===== src/rtl/ahb_master.sv =====
// ahb_master -- command-driven AHB-Lite master.
//
// Turns one command (read/write, SINGLE or INCR4, start address) into AHB-Lite
// transfers. Write beats are pulled from the client with wd_pop; read beats are
// returned on rd_data/rd_valid. Completion is signalled with a one-cycle done
// pulse, and err qualifies it when the slave answered with an ERROR response.
//
// Build option: define AHB_MASTER_BURST_EN to support INCR4 bursts. Without it,
// cmd_burst is ignored and every command is a SINGLE transfer.
//
// Ports
//   HCLK, HRESETn          clock, asynchronous active-low reset
//   cmd_valid/cmd_ready    command handshake (ready only while idle)
//   cmd_write, cmd_burst   direction (1 = write), burst select (1 = INCR4)
//   cmd_addr               start byte address
//   wdata, wd_pop          write beat source; wdata is taken when wd_pop = 1
//   rd_data, rd_valid      registered read beat and its one-cycle strobe
//   done, err              command completion pulse and error flag
//   HADDR ... HWDATA       AHB-Lite master outputs
//   HREADY, HRESP, HRDATA  AHB-Lite master inputs
module ahb_master #(
    parameter int DATA_WIDTH = 32,
    parameter int ADDR_WIDTH = 32
) (
    input  logic                  HCLK,
    input  logic                  HRESETn,
    input  logic                  cmd_valid,
    output logic                  cmd_ready,
    input  logic                  cmd_write,
    input  logic                  cmd_burst,
    input  logic [ADDR_WIDTH-1:0] cmd_addr,
    input  logic [DATA_WIDTH-1:0] wdata,
    output logic                  wd_pop,
    output logic [DATA_WIDTH-1:0] rd_data,
    output logic                  rd_valid,
    output logic                  done,
    output logic                  err,
    output logic [ADDR_WIDTH-1:0] HADDR,
    output logic [1:0]            HTRANS,
    output logic                  HWRITE,
    output logic [2:0]            HSIZE,
    output logic [2:0]            HBURST,
    output logic [3:0]            HPROT,
    output logic [DATA_WIDTH-1:0] HWDATA,
    input  logic                  HREADY,
    input  logic                  HRESP,
    input  logic [DATA_WIDTH-1:0] HRDATA
);

    // ADDR: address phases being issued (a data phase may overlap them)
    // LAST: only the final data phase is outstanding, HTRANS = IDLE
    // ERR2: second cycle of an ERROR response
    typedef enum logic [1:0] {IDLE, ADDR, LAST, ERR2} state_t;

    localparam logic [1:0]            TRANS_IDLE   = 2'b00;
    localparam logic [1:0]            TRANS_NONSEQ = 2'b10;
    localparam logic [1:0]            TRANS_SEQ    = 2'b11;
    localparam logic [2:0]            BURST_SINGLE = 3'b000;
    localparam logic [2:0]            BURST_INCR4  = 3'b011;
    localparam logic [ADDR_WIDTH-1:0] BEAT_BYTES   = ADDR_WIDTH'(4);

    state_t                state, state_nxt;
    logic [1:0]            beat_cnt;     // index of the address phase on the bus
    logic [1:0]            last_beat;    // 0 for SINGLE, 3 for INCR4
    logic                  data_active;  // a data phase overlaps the current cycle
    logic                  data_err;     // that data phase reports ERROR
    logic                  burst_sel;
    logic [ADDR_WIDTH-1:0] start_addr;
    logic                  unused_bits;

`ifdef AHB_MASTER_BURST_EN
    assign burst_sel   = cmd_burst;
    assign unused_bits = ^cmd_addr[1:0];
`else
    assign burst_sel   = 1'b0;
    assign unused_bits = cmd_burst ^ (^cmd_addr[1:0]);
`endif

    // Word-align every command; INCR4 additionally aligns to the 16-byte
    // block so the four beats never wrap or cross a 1 KB boundary.
    assign start_addr = burst_sel ? {cmd_addr[ADDR_WIDTH-1:4], 4'h0}
                                  : {cmd_addr[ADDR_WIDTH-1:2], 2'b00};

    assign data_err = data_active && HRESP;
    assign HSIZE    = 3'b010;
    assign HPROT    = 4'b0011;

    always_ff @(posedge HCLK or negedge HRESETn) begin
        if (!HRESETn) begin
            state <= IDLE;
        end else begin
            // NOTE: clocked state uses non-blocking assignments so every
            // register samples pre-edge values regardless of block ordering.
            state <= state_nxt;
        end
    end

    always_comb begin
        // NOTE: defaults first, so no path leaves an output unassigned and
        // infers a latch.
        state_nxt = state;
        cmd_ready = 1'b0;
        wd_pop    = 1'b0;
        case (state)
            IDLE: begin
                cmd_ready = 1'b1;
                if (cmd_valid) state_nxt = ADDR;
            end
            ADDR: begin
                if (data_err) begin
                    // The pending address phase is dropped, so no wd_pop.
                    state_nxt = HREADY ? IDLE : ERR2;
                end else if (HREADY) begin
                    wd_pop = HWRITE;
                    if (beat_cnt == last_beat) state_nxt = LAST;
                end
            end
            LAST: begin
                if (HRESP)       state_nxt = HREADY ? IDLE : ERR2;
                else if (HREADY) state_nxt = IDLE;
            end
            ERR2: begin
                if (HREADY) state_nxt = IDLE;
            end
            default: state_nxt = IDLE;
        endcase
    end

    always_ff @(posedge HCLK or negedge HRESETn) begin
        if (!HRESETn) begin
            HADDR       <= '0;
            HTRANS      <= TRANS_IDLE;
            HWRITE      <= 1'b0;
            HBURST      <= BURST_SINGLE;
            HWDATA      <= '0;
            rd_data     <= '0;
            rd_valid    <= 1'b0;
            done        <= 1'b0;
            err         <= 1'b0;
            beat_cnt    <= '0;
            last_beat   <= '0;
            data_active <= 1'b0;
        end else begin
            rd_valid <= 1'b0;
            done     <= 1'b0;
            err      <= 1'b0;
            case (state)
                IDLE: begin
                    if (cmd_valid) begin
                        HADDR       <= start_addr;
                        HTRANS      <= TRANS_NONSEQ;
                        HWRITE      <= cmd_write;
                        HBURST      <= burst_sel ? BURST_INCR4 : BURST_SINGLE;
                        last_beat   <= burst_sel ? 2'd3 : 2'd0;
                        beat_cnt    <= '0;
                        data_active <= 1'b0;
                    end
                end
                ADDR: begin
                    if (data_err) begin
                        HTRANS <= TRANS_IDLE;
                        if (HREADY) begin
                            done        <= 1'b1;
                            err         <= 1'b1;
                            data_active <= 1'b0;
                        end
                    end else if (HREADY) begin
                        // The address phase just completed becomes the next
                        // data phase; the previous data phase (if any) ends.
                        data_active <= 1'b1;
                        if (data_active && !HWRITE) begin
                            rd_data  <= HRDATA;
                            rd_valid <= 1'b1;
                        end
                        if (HWRITE) HWDATA <= wdata;
                        if (beat_cnt == last_beat) begin
                            HTRANS <= TRANS_IDLE;
                        end else begin
                            HTRANS   <= TRANS_SEQ;
                            HADDR    <= HADDR + BEAT_BYTES;
                            beat_cnt <= beat_cnt + 2'd1;
                        end
                    end
                end
                LAST: begin
                    if (HREADY) begin
                        done        <= 1'b1;
                        err         <= HRESP;
                        data_active <= 1'b0;
                        if (!HRESP && !HWRITE) begin
                            rd_data  <= HRDATA;
                            rd_valid <= 1'b1;
                        end
                    end
                end
                ERR2: begin
                    if (HREADY) begin
                        done        <= 1'b1;
                        err         <= 1'b1;
                        data_active <= 1'b0;
                    end
                end
                default: ;
            endcase
        end
    end

endmodule


===== config.mk =====
export PLATFORM = asap7
export DESIGN_NAME = ahb_master
export DESIGN_NICKNAME = d
export VERILOG_FILES = /design/src/rtl/ahb_master.sv
export SDC_FILE = /design/constraint.sdc
export NUM_CORES = 1
export LEC_CHECK = 0
export BUFFER_PORTS_ARGS = -buffer_cell BUFx3_ASAP7_75t_R
export CAP_MARGIN = 20
export CORE_ASPECT_RATIO = 1.2
export CORE_UTILIZATION = 40
export CORNER = BC
export DETAILED_ROUTE_END_ITERATION = 12
export GPL_ROUTABILITY_DRIVEN = 0
export HOLD_SLACK_MARGIN = 15.0
export PLACE_DENSITY = 0.78
export SKIP_LAST_GASP = 1
export SLEW_MARGIN = 10
export SYNTH_ARGS = -nofsm -noshare
export SYNTH_HDL_FRONTEND = slang
export SYNTH_SLANG_ARGS = --single-unit

===== constraint.sdc =====
# times in ps, capacitances in fF
create_clock -name HCLK -period 225 [get_ports HCLK]
set_input_delay 0 -clock HCLK [delete_from_list [all_inputs] [get_ports HCLK]]
set_output_delay 0 -clock HCLK [all_outputs]
set_load 2 [all_outputs]

# == Word level (Yosys, flattened, before mapping) ==
# Cells that the tools add are included.
# totals
reg_bits,107
out_inout_bits,114
word_cells,92
# op_classes
n_addsub,2
n_eq_ne,12
n_mux,49
bitwise,1
reduce_logical,17
# ops
op,count
two-way mux 32 bit,9
one-hot mux 32 bit (2 select lines),2
adder 32 x 3 -> 32 bit (second input constant),1
two-way mux 2 bit,15
two-way mux 1 bit,16
!= test 2 bit (second input constant),7
one-hot mux 2 bit (2 select lines),2
one-hot mux 2 bit (4 select lines),1
!= test 3 bit (second input constant),2
one-hot mux 1 bit (3 select lines),2
AND reduction 3 bit,2
AND reduction 6 bit,1
AND reduction 5 bit,1
== test 2 bit (second input constant),2
zero test 2 bit,2
one-hot mux 1 bit (2 select lines),2
AND reduction 2 bit,2
AND reduction 4 bit,1
nonzero test 2 bit,2
logical AND 1 bit,3
adder 2 x 1 -> 2 bit (second input constant),1
== test 2 x 1 -> 1 bit (second input constant),1
zero test 1 bit,2
OR reduction 2 bit,1
inverter 1 bit,1

# == Logic depth before layout (Yosys ltp) ==
# Gate-level depths: netlist (run 1).
# logic_depth
word_depth,6
mapped_depth,7
mapped_depth_nobuf,5

# == Worst setup path after synthesis (run 1) ==
# OpenSTA, ideal clock, no wires.
# synth_path
kind,flip-flop to flip-flop
from,register HADDR[2]
to,register HADDR[20]
arrival_ps,198.2
t_required_ps,209.5
path_slack_ps,11.2
path_stages_with_launch,7
n_path_buf,1
synth_period_minus_slack_ps,213.8
path_cell_list,DFFASRHQNx1 OR4x1 OR3x1 BUFx6f OR4x1 AO21x1 AOI22x1
# synth_via
elab_chain_len,5
# synth_rtl
item,line,source
start: declaration,38,"output logic [ADDR_WIDTH-1:0] HADDR,"
start signal: assignment,150,HADDR <= start_addr;
start signal: assignment,180,HADDR <= HADDR + BEAT_BYTES;
adder 32 x 3 -> 32 bit,180,
two-way mux 32 bit,176,if (beat_cnt == last_beat) begin
two-way mux 32 bit,167,end else if (HREADY) begin
two-way mux 32 bit,160,if (data_err) begin
one-hot mux 32 bit (2 select lines),147,case (state)
# No other way between the ends. The select of a mux whose other input is x is not followed.
# A chain may end at the register's enable or synchronous reset.

# == Worst setup path after layout (run 1) ==
# layout_path
from,register HADDR[18]
to,register HADDR[30]
# Same word-level chain as after synthesis.

==> results by group, run 1 <==
Final layout
  • Post-route core utilization: 0.7203
  • Post-layout nets: 1481
  • Area growth from synthesis to layout: 77.72%
  • Area taken by flip-flops and latches: roughly 40 µm²
  • Fillers: 821
  • Fraction of final layout cells sized beyond drive strength 1: 0.5770
  • Antenna diode count: 0
  • Multi-input combinational cell area: roughly 32 µm²
  • Fin area: 143.1 µm²

Clock tree
  • CTS tree: built
  • Clock buffers created by TritonCTS: 9
  • Clock Pin Slew Worst Setup and Hold Paths: ~24 ps
  • Clock root buffer master: BUFx4_ASAP7_75t_R
  • Number of sinks handled by clock tree synthesis: 105
  • CTS HTree Levels: 3
  • Clock Tree Buf Depth: 2
  • Later-pin clock latency in the skew report: approximately 51 ps

Routing
  • Detailed-route via count: 9126
  • Wire length per cell: 1.927 µm
  • Final routed wirelength across all metal layers: 2885 µm
  • TritonRoute pass-1 iters: 4
  • Routed via count divided by cell count: about 6.1
  • DRC viols: 0
  • M2 routed wirelength after detailed routing: 839 µm
  • Routed length on M3: 1569 µm
  • Detailed Route Iter0 Violations: ~200
  • Post-detailed-route count of antenna-violating nets: 0
  • M4 wire len: roughly 340 µm

Critical path
  • Crit-path cells: OR5x1 > OR4x1 > OR4x1 > AO21x1 > AOI22x1 > BUFx2
  • Cell family contributing the most delay on the critical path: simple AND/OR/NAND/NOR gates
  • Maximum fanout count along the critical path: 5
  • Total number of cells along the worst setup path: 6
  • Master of the slowest instance on the critical path: DFFASRHQNx1_ASAP7_75t_R
  • Beginning of the worst register-to-register path: HADDR[18]
  • Flop2flop setup slack: -0.2 ps
  • Critical path data required time: approximately 260 ps
  • Data arrival at the endpoint of the critical path: roughly 260 ps
  • Maximum single-stage delay on the critical path: between 40 and 50 ps
  • Dominant cell type by count on the critical path: OR4x1_ASAP7_75t_R
  • Launching element type of the critical path: register
  • R2r worst-path depth: 6
  • Worst flop-to-flop path endpoint: HADDR[30]
  • Critical path class: reg -> reg
  • CP bufs+invs: 1
  • Crit end category: register

Synth
  • Cell type with the largest total area after synthesis: DFFASRHQNx1_ASAP7_75t_R
  • Area share of the largest cell type after synthesis: 0.4945
  • Synthesized area divided by synthesized cell count: 0.1357 µm²
  • Leading cell types by count after synthesis: 110 x INVx1_ASAP7_75t_R, 105 x DFFASRHQNx1_ASAP7_75t_R, 104 x AO21x1_ASAP7_75t_R
  • Adder-Cell Fraction of Synth Area: 0
  • Post-synth design cell area: between 80 and 90 µm²
  • Post-synthesis share of cell area spent on xor and xnor gates: 0
  • Portion of the post-synthesis area used by sequential elements: 0.4945
  • Simple-gate portion of the synthesized area: 0.1665
  • Instance count of the mapped netlist: between 500 and 600
  • Most frequent cell after synthesis: INVx1_ASAP7_75t_R
  • Cells taking the most area after synthesis: DFFASRHQNx1_ASAP7_75t_R 49%, AO21x1_ASAP7_75t_R 11%, INVx1_ASAP7_75t_R 6.0%, AND2x2_ASAP7_75t_R 4.1%, BUFx2_ASAP7_75t_R 4.1%
  • Synthesis Warnings: 1
  • Share of flip-flops with an asynchronous set or reset after synthesis: 1.000
  • Count of cell types in the netlist: 27
  • Compound-gate portion of the synthesized area: 0.2338
  • Post-synthesis sequential element count: 105
  • Dominant combinational cell family by area after synthesis: compound AO/OA/AOI/OAI gates
  • Leading register cell type out of synthesis: DFFASRHQNx1_ASAP7_75t_R

Placement
  • HPWL after DPL: 1537 µm
  • PortBufs: approximately 200
  • Cell Area, Placed: ~110 µm²

Timing
  • Final period demand of the worst path: 225.2 ps
  • Max Transition Viols Final: 0
  • Max Clock Freq: 4440 MHz
  • Final clock period utilization by the worst path: 1.001
  • Worst-Margin Slew: roughly 130 ps
  • RSZ-0062 raised after global routing: yes
  • Worst clock skew on the final layout: roughly 4.2 ps
  • Fin Hold WS: -2.169 ps
  • Worst path setup slack after routing: -0.2388 ps
  • Sum of negative setup slack: -0.2388 ps
  • Max_slew headroom: 0.5947
  • Hold violation total from the final report: 3
  • Setup violation total in the final timing report: 1

Floorplanning
  • Die Outline Area: around 260 µm²
  • Die Wd: approximately 15 µm
  • Number of top-level pins: between 200 and 250
  • Core ar.: between 150 and 200 µm²
  • Site Rows: 57
  • Initial Utilization: 0.4053
  • Height of the die: 17.54 µm

Pwr
  • Clock network fraction of total power: 0.080
  • Areal power density over the cells: approximately 34000 mW/mm²
  • Power dissipated by switching net loads: between 1500 and 2000 µW
  • Fraction of power spent switching nets: 0.3931
  • Power share of the sequential group: 0.291
  • Internal power: between 2000 and 3000 µW
  • Static Leak: ~0.075 µW
  • Power after layout: 4795 µW
  • IR drop worst, VDD: roughly 8.4 mV
  • Combinational Power Share: 0.629

Run
  • Max-capacitance violation count: 0

Min path
  • Cell depth of the worst hold path: 5
  • Origin of the worst min-delay path: wdata[10]
  • Endpoint with the worst hold slack: HWDATA[10]
  • Worst min path class: in -> reg

GRT
  • Global Route Usage Sum: 0.1056
  • Via count of the first global-routing pass: 7300
  • Wire length of the first global-routing pass: 3573 µm
  • Largest net degree at the start of global routing: 36
  • Congestion Overflow GR: 0

Run status
  • Run status: finished, violations left
  • Failing checks: hold timing, setup timing
## per-stage QoR
step	setup WS [ps]	cells	hold slack [ps]
6_report	-0.2388	1497	-2.169
5_1_grt	-2.840	1497	-4.474
4_1_cts	0.5827	1244	-38.15
3_5_place_dp	21.64	1019	10.52
3_3_place_gp	22.15	1019	10.67
2_1_floorplan	11.25	708	-16.90
## state kept, by name, summed over array words and instances (netlist names)
register	cells
HTRANS	2
done	1
beat_cnt	2
data_active	1
HADDR	30
rd_valid	1
rd_data	32
HWRITE	1
HWDATA	32
state	2
err	1
## worst max path at each step
stage	startpoint	end	slack, ps
6_report	HADDR[18]	HADDR[30]	-0.2
4_1_cts	state[0]	wd_pop	0.6
3_3_place_gp	HADDR[2]	HADDR[13]	22
2_1_floorplan	HADDR[2]	HADDR[20]	11
5_1_grt	HADDR[18]	HADDR[30]	-3
3_5_place_dp	HADDR[12]	HADDR[20]	22
## worst reg2reg max path, stage by stage (launching register included)
cell and delay, ps:
DFFASRHQNx1_ASAP7_75t_R 50, OR5x1_ASAP7_75t_R 39, OR4x1_ASAP7_75t_R 37, OR4x1_ASAP7_75t_R 38, AO21x1_ASAP7_75t_R 21, AOI22x1_ASAP7_75t_R 12
BUFx2_ASAP7_75t_R 16
## cells by family (layout without fill, tap and decap cells)
| logic type | Yosys count | in the layout |
|---|---|---|
| other | 2 | 117 |
| and+or+nand+nor | 147 | 147 |
| DFF | 105 | 105 |
| buffers and inverters | 157 | 832 |
| AOI/OAI and AO/OA | 182 | 182 |
## power by group through the flow
| stage | Combinational [µW] | Clock, µW | Sequential, µW |
|---|---|---|---|
| floorplan | 1570 | 0 | 1420 |
| global placement | 2410 | 0 | 1390 |
| detailed placement | 2430 | 0 | 1400 |
| CTS | 2710 | 389 | 1380 |
| global route | 3120 | 408 | 1410 |
| finish | 3020 | 383 | 1390 |
## area by class of cell
type,count,area share
Timing Repair Buffer,706,0.3885
Sequential cell,105,0.2782
Multi-Input combinational cell,329,0.2264
Tie cell,117,0.03577
Inverter,110,0.03373
Tap cell,114,0.02324
Clock inverter,6,0.007236
Clock buffer,10,0.006930
## cells in the final DEF (no fill, tap or decap), types with 9 or more instances in the layout
master and count:
BUFx3_ASAP7_75t_R 241, OR3x1_ASAP7_75t_R 22, AND3x1_ASAP7_75t_R 10, OA21x2_ASAP7_75t_R 19, OAI21x1_ASAP7_75t_R 20, NOR2x1_ASAP7_75t_R 34
DFFASRHQNx1_ASAP7_75t_R 105, AO21x1_ASAP7_75t_R 104, AND2x2_ASAP7_75t_R 37, AOI22x1_ASAP7_75t_R 17, TIEHIx1_ASAP7_75t_R 108, OR4x1_ASAP7_75t_R 20
INVx1_ASAP7_75t_R 109, TIELOx1_ASAP7_75t_R 9, BUFx4_ASAP7_75t_R 9, BUFx2_ASAP7_75t_R 459
## what timing repair did
item / 4_1_cts / 5_1_grt
gates resized for setup: 1 / 7
pin swaps: 1 / 2
setup buffers: 1 / 3
setup endpoints to repair: 1 / 6
hold buffers: 208 / 250
endpoints found under the hold margin: 210 / 105
cloned: 0 / 0
## layer usage
metal	part of all wire	GRT usage	vias to the layer above
M1	-	-	3389
M2	0.29	0.2244	4761
M3	0.54	0.2249	842
M4	0.12	0.03342	134
M5	0.048	0.03280	0
M6	0	0	0
M7	0	0	-
(Power assumes the default switching activity.)
==> run 2: changes to the inputs <==
--- a/config.mk
+++ b/config.mk
@@ -5,6 +5,7 @@
 export SDC_FILE = /design/constraint.sdc
 export NUM_CORES = 1
 export LEC_CHECK = 0
+export ABC_AREA = 1
 export BUFFER_PORTS_ARGS = -buffer_cell BUFx3_ASAP7_75t_R
 export CAP_MARGIN = 20
 export CORE_ASPECT_RATIO = 1.2
@@ -13,7 +14,7 @@
 export DETAILED_ROUTE_END_ITERATION = 12
 export GPL_ROUTABILITY_DRIVEN = 0
 export HOLD_SLACK_MARGIN = 15.0
-export PLACE_DENSITY = 0.78
+export PLACE_DENSITY = 0.77
 export SKIP_LAST_GASP = 1
 export SLEW_MARGIN = 10
 export SYNTH_ARGS = -nofsm -noshare
==> results by group, run 2 <==
Run status
  • Run status: finished clean (was finished, violations left)

Critical path
  • Maximum fanout count along the critical path: 24 (was 5)
  • Maximum single-stage delay on the critical path: 54 ps (was 50 ps)
  • Critical path class: reg -> reg (unchanged)
  • Master of the slowest instance on the critical path: DFFASRHQNx1_ASAP7_75t_R (unchanged)
  • Beginning of the worst register-to-register path: state[1] (was HADDR[18])
  • Cell family contributing the most delay on the critical path: buffers and inverters (was simple AND/OR/NAND/NOR gates)
  • Flop2flop setup slack: 1 ps (was -0.2 ps)
  • Data arrival at the endpoint of the critical path: 264 ps (was 263 ps)
  • Launching instance or port of the critical path: state[1] (was HADDR[18])
  • Critical path data required time: 265 ps (was 263 ps)
  • Launching element type of the critical path: register (unchanged)
  • CP bufs+invs: 5 (was 1)
  • Crit end category: register (unchanged)
  • Crit-path cells: INVx4 > NOR2x2 > BUFx3 > INVx2 > AO21x2 > NAND2x2 > BUFx6f > NAND2x1 > OAI21x1 > BUFx2 (was OR5x1 > OR4x1 > OR4x1 > AO21x1 > AOI22x1 > BUFx2)

Final layout
  • Fraction of final layout cells sized beyond drive strength 1: 0.5280 (was 0.5770)
  • Fillers: 883 (was 821)
  • Most common cell after layout, fill and taps aside: BUFx2_ASAP7_75t_R (unchanged)
  • Area growth from synthesis to layout: 73.11% (was 77.72%)
  • Post-layout nets: 1596 (was 1481)
  • Area taken by flip-flops and latches: 39.80 µm² (unchanged)
  • Registers with the most flip-flops: HWDATA: 32 flops, rd_data: 32 flops, HADDR: 30 flops (unchanged)
  • Antenna diode count: 0 (unchanged)
  • Most frequent cells in the layout: 493 x BUFx2_ASAP7_75t_R, 230 x BUFx3_ASAP7_75t_R, 115 x INVx1_ASAP7_75t_R, 108 x TIEHIx1_ASAP7_75t_R, 105 x DFFASRHQNx1_ASAP7_75t_R (was 459 x BUFx2_ASAP7_75t_R, 241 x BUFx3_ASAP7_75t_R, 109 x INVx1_ASAP7_75t_R, 108 x TIEHIx1_ASAP7_75t_R, 105 x DFFASRHQNx1_ASAP7_75t_R)
  • Multi-input combinational cell area: 39.26 µm² (was 32.38 µm²)

Synth
  • Instance count of the mapped netlist: 678 (was 593)
  • Cell type with the largest total area after synthesis: DFFASRHQNx1_ASAP7_75t_R (unchanged)
  • Synthesized area divided by synthesized cell count: 0.1303 µm² (was 0.1357 µm²)
  • Post-synth design cell area: 88.31 µm² (was 80.50 µm²)
  • Leading register cell type out of synthesis: DFFASRHQNx1_ASAP7_75t_R (unchanged)
  • Synthesis Warnings: 1 (unchanged)
  • Post-synthesis sequential element count: 105 (unchanged)
  • Share of flip-flops with an asynchronous set or reset after synthesis: 1.000 (unchanged)
  • Area share of the largest cell type after synthesis: 0.4507 (was 0.4945)
  • Leading cell types by count after synthesis: 115 x INVx1_ASAP7_75t_R, 105 x DFFASRHQNx1_ASAP7_75t_R, 91 x NOR2x1_ASAP7_75t_R (was 110 x INVx1_ASAP7_75t_R, 105 x DFFASRHQNx1_ASAP7_75t_R, 104 x AO21x1_ASAP7_75t_R)
  • Most frequent cell after synthesis: INVx1_ASAP7_75t_R (unchanged)
  • Cells taking the most area after synthesis: DFFASRHQNx1_ASAP7_75t_R 45%, NOR2x1_ASAP7_75t_R 9.0%, AO21x1_ASAP7_75t_R 8.5%, OAI21x1_ASAP7_75t_R 7.1%, NAND2x1_ASAP7_75t_R 6.6% (was DFFASRHQNx1_ASAP7_75t_R 49%, AO21x1_ASAP7_75t_R 11%, INVx1_ASAP7_75t_R 6.0%, AND2x2_ASAP7_75t_R 4.1%, BUFx2_ASAP7_75t_R 4.1%)
  • Count of cell types in the netlist: 30 (was 27)
  • Portion of the post-synthesis area used by sequential elements: 0.4507 (was 0.4945)

GRT
  • Largest net degree at the start of global routing: 52 (was 36)
  • Congestion Overflow GR: 0 (unchanged)
  • M3 track demand over resource: 0.2148 (was 0.2249)
  • Via count of the first global-routing pass: 7617 (was 7300)
  • Global-route M2 utilization: 0.2059 (was 0.2244)
  • Global Route Usage Sum: 0.09903 (was 0.1056)
  • GRT busiest layer: M3 (unchanged)
  • M4 Usage GRT: 0.02908 (was 0.03342)
  • Wire length of the first global-routing pass: 3687 µm (was 3573 µm)

Timing
  • Final period demand of the worst path: 223.5 ps (was 225.2 ps)
  • Hold violation total from the final report: 0 (was 3)
  • Max Transition Viols Final: 0 (unchanged)
  • Final clock period utilization by the worst path: 0.9934 (was 1.001)
  • RSZ-0062 raised after global routing: yes (unchanged)
  • Worst path setup slack after routing: 1.481 ps (was -0.2388 ps)
  • Max Clock Freq: 4474 MHz (was 4440 MHz)
  • Max_slew headroom: 0.3562 (was 0.5947)
  • Worst clock skew on the final layout: 4.654 ps (was 4.243 ps)
  • Worst-Margin Slew: 206.0 ps (was 129.7 ps)
  • Setup violation total in the final timing report: 0 (was 1)
  • Fin Hold WS: 6.519 ps (was -2.169 ps)

Pwr
  • Static Leak: 0.07876 µW (was 0.07496 µW)
  • IR drop worst, VDD: 9.802 mV (was 8.416 mV)
  • Areal power density over the cells: 33560 mW/mm² (was 33520 mW/mm²)

Min path
  • Origin of the worst min-delay path: cmd_addr[16] (was wdata[10])
  • Worst min path class: in -> reg (unchanged)

Placement
  • PortBufs: 201 (unchanged)
  • Minimum setup slack after placement: 9.307 ps (was 21.64 ps)
  • HPWL after DPL: 1552 µm (was 1537 µm)

Routing
  • DRC viols: 0 (unchanged)
  • Detailed Route Iter0 Violations: 137 (was 202)
  • Detailed-route via count: 9550 (was 9126)
  • Wire length per cell: 1.859 µm (was 1.927 µm)
  • Routed via count divided by cell count: 5.910 (was 6.096)
  • TritonRoute pass-1 iters: 3 (was 4)
  • Final routed wirelength across all metal layers: 3004 µm (was 2885 µm)
  • Post-detailed-route count of antenna-violating nets: 0 (unchanged)

Clock tree
  • Later-pin clock latency in the skew report: 53 ps (was 51 ps)
  • Clock Tree Buf Depth: 2 (unchanged)
  • Number of sinks handled by clock tree synthesis: 105 (unchanged)
  • Clock root buffer master: BUFx4_ASAP7_75t_R (unchanged)
  • CTS HTree Levels: 3 (unchanged)
  • Clock Pin Slew Worst Setup and Hold Paths: 27 ps (was 24 ps)
  • Clock buffers created by TritonCTS: 9 (unchanged)
  • CTS tree: built (unchanged)

Floorplanning
  • Die Outline Area: 284.4 µm² (was 262.2 µm²)
  • Height of the die: 18.28 µm (was 17.54 µm)
  • Core ar.: 215.1 µm² (was 198.6 µm²)
  • Die Wd: 15.56 µm (was 14.95 µm)
  • Initial Utilization: 0.4106 (was 0.4053)
  • Site Rows: 59 (was 57)
  • Number of top-level pins: 217 (unchanged)

Run
  • Max-capacitance violation count: 0 (unchanged)
-- run 2: cell types whose count changed in the layout (fill, tap and decap cells not counted), sizes merged, moves of 18 or more --
cell,before,now
AND2,38,17
AND3,12,42
AO21,105,87
BUF,716,740
NAND2,6,70
NOR2,34,93
OAI21,20,54
OR3,23,0
OR4,20,1
-- run 2: per-stage QoR --
stage / power [µW] / setup TNS, ps / area (µm²) / std cells / utilization
4_1_cts: 4849 / 0 / 132.2 / 1336 / 0.6148
3_5_place_dp: 4104 / 0 / 112.9 / 1094 / 0.5252
2_1_floorplan: 3371 / 0 / 93.34 / 793 / -
3_3_place_gp: 4081 / 0 / 112.9 / 1094 / 0.5252
5_1_grt: 5295 / -18.54 / 152.9 / 1616 / 0.7108
6_report: 5131 / 0 / 152.9 / 1616 / 0.7108
-- run 2: final cells by class --
type / count / area share
clock buffers: 9 / 0.006009
clock inverters: 7 / 0.01087
inverters: 119 / 0.03500
multi-input cells: 410 / 0.2568
flip-flops and latches: 105 / 0.2604
well taps: 118 / 0.02251
tie cells: 117 / 0.03348
repair buffers: 731 / 0.3749
-- run 2: worst min-delay path: stages --
cell,delay [ps]
BUFx2_ASAP7_75t_R,11
BUFx3_ASAP7_75t_R,11
BUFx2_ASAP7_75t_R,12
AO21x1_ASAP7_75t_R,12
BUFx2_ASAP7_75t_R,13
NAND2x1_ASAP7_75t_R,8
OAI22x1_ASAP7_75t_R,6
-- run 2: worst paths after layout --
check | end | cells after the start
hold reg to reg | HTRANS[1] | 1
min in group asynchronous | HADDR[22] | 7
max in group asynchronous | state[0] | 6
hold / removal | HADDR[16] | 7
setup reg to reg | HADDR[29] | 10
setup / recovery | HADDR[29] | 10
-- run 2: cells by family after synthesis --
family	share of synthesized area
flip-flops	0.4507
AND/OR/NAND/NOR	0.2369
buffers and inverters	0.1038
AO/OA/AOI/OAI	0.2039
XOR/XNOR	0.003632
other	0.0009906
-- run 2: report_power, final --
part | internal, µW | switching (µW) | leakage (µW)
clock | 133 | 290 | 0.00145
sequential | 1180 | 301 | 0.0120
combinational | 1600 | 1630 | 0.0653
total | 2910 | 2220 | 0.0788
-- run 2: metal layers --
| layer | wire length (µm) | up-vias |
|---|---|---|
| M7 | 0 | - |
| M6 | 0 | 0 |
| M5 | 164 | 0 |
| M4 | 343 | 149 |
| M3 | 1609 | 838 |
| M2 | 886 | 4945 |
| M1 | - | 3618 |
-- run 2: repair_timing --
item                                   4_1_cts  5_1_grt
setup buffers                                3       10
cloned                                       0        0
pin swaps                                    0        1
setup endpoints to repair                    1       13
resized for setup                            6        4
hold buffers                               223      270
endpoints found under the hold margin      178      102
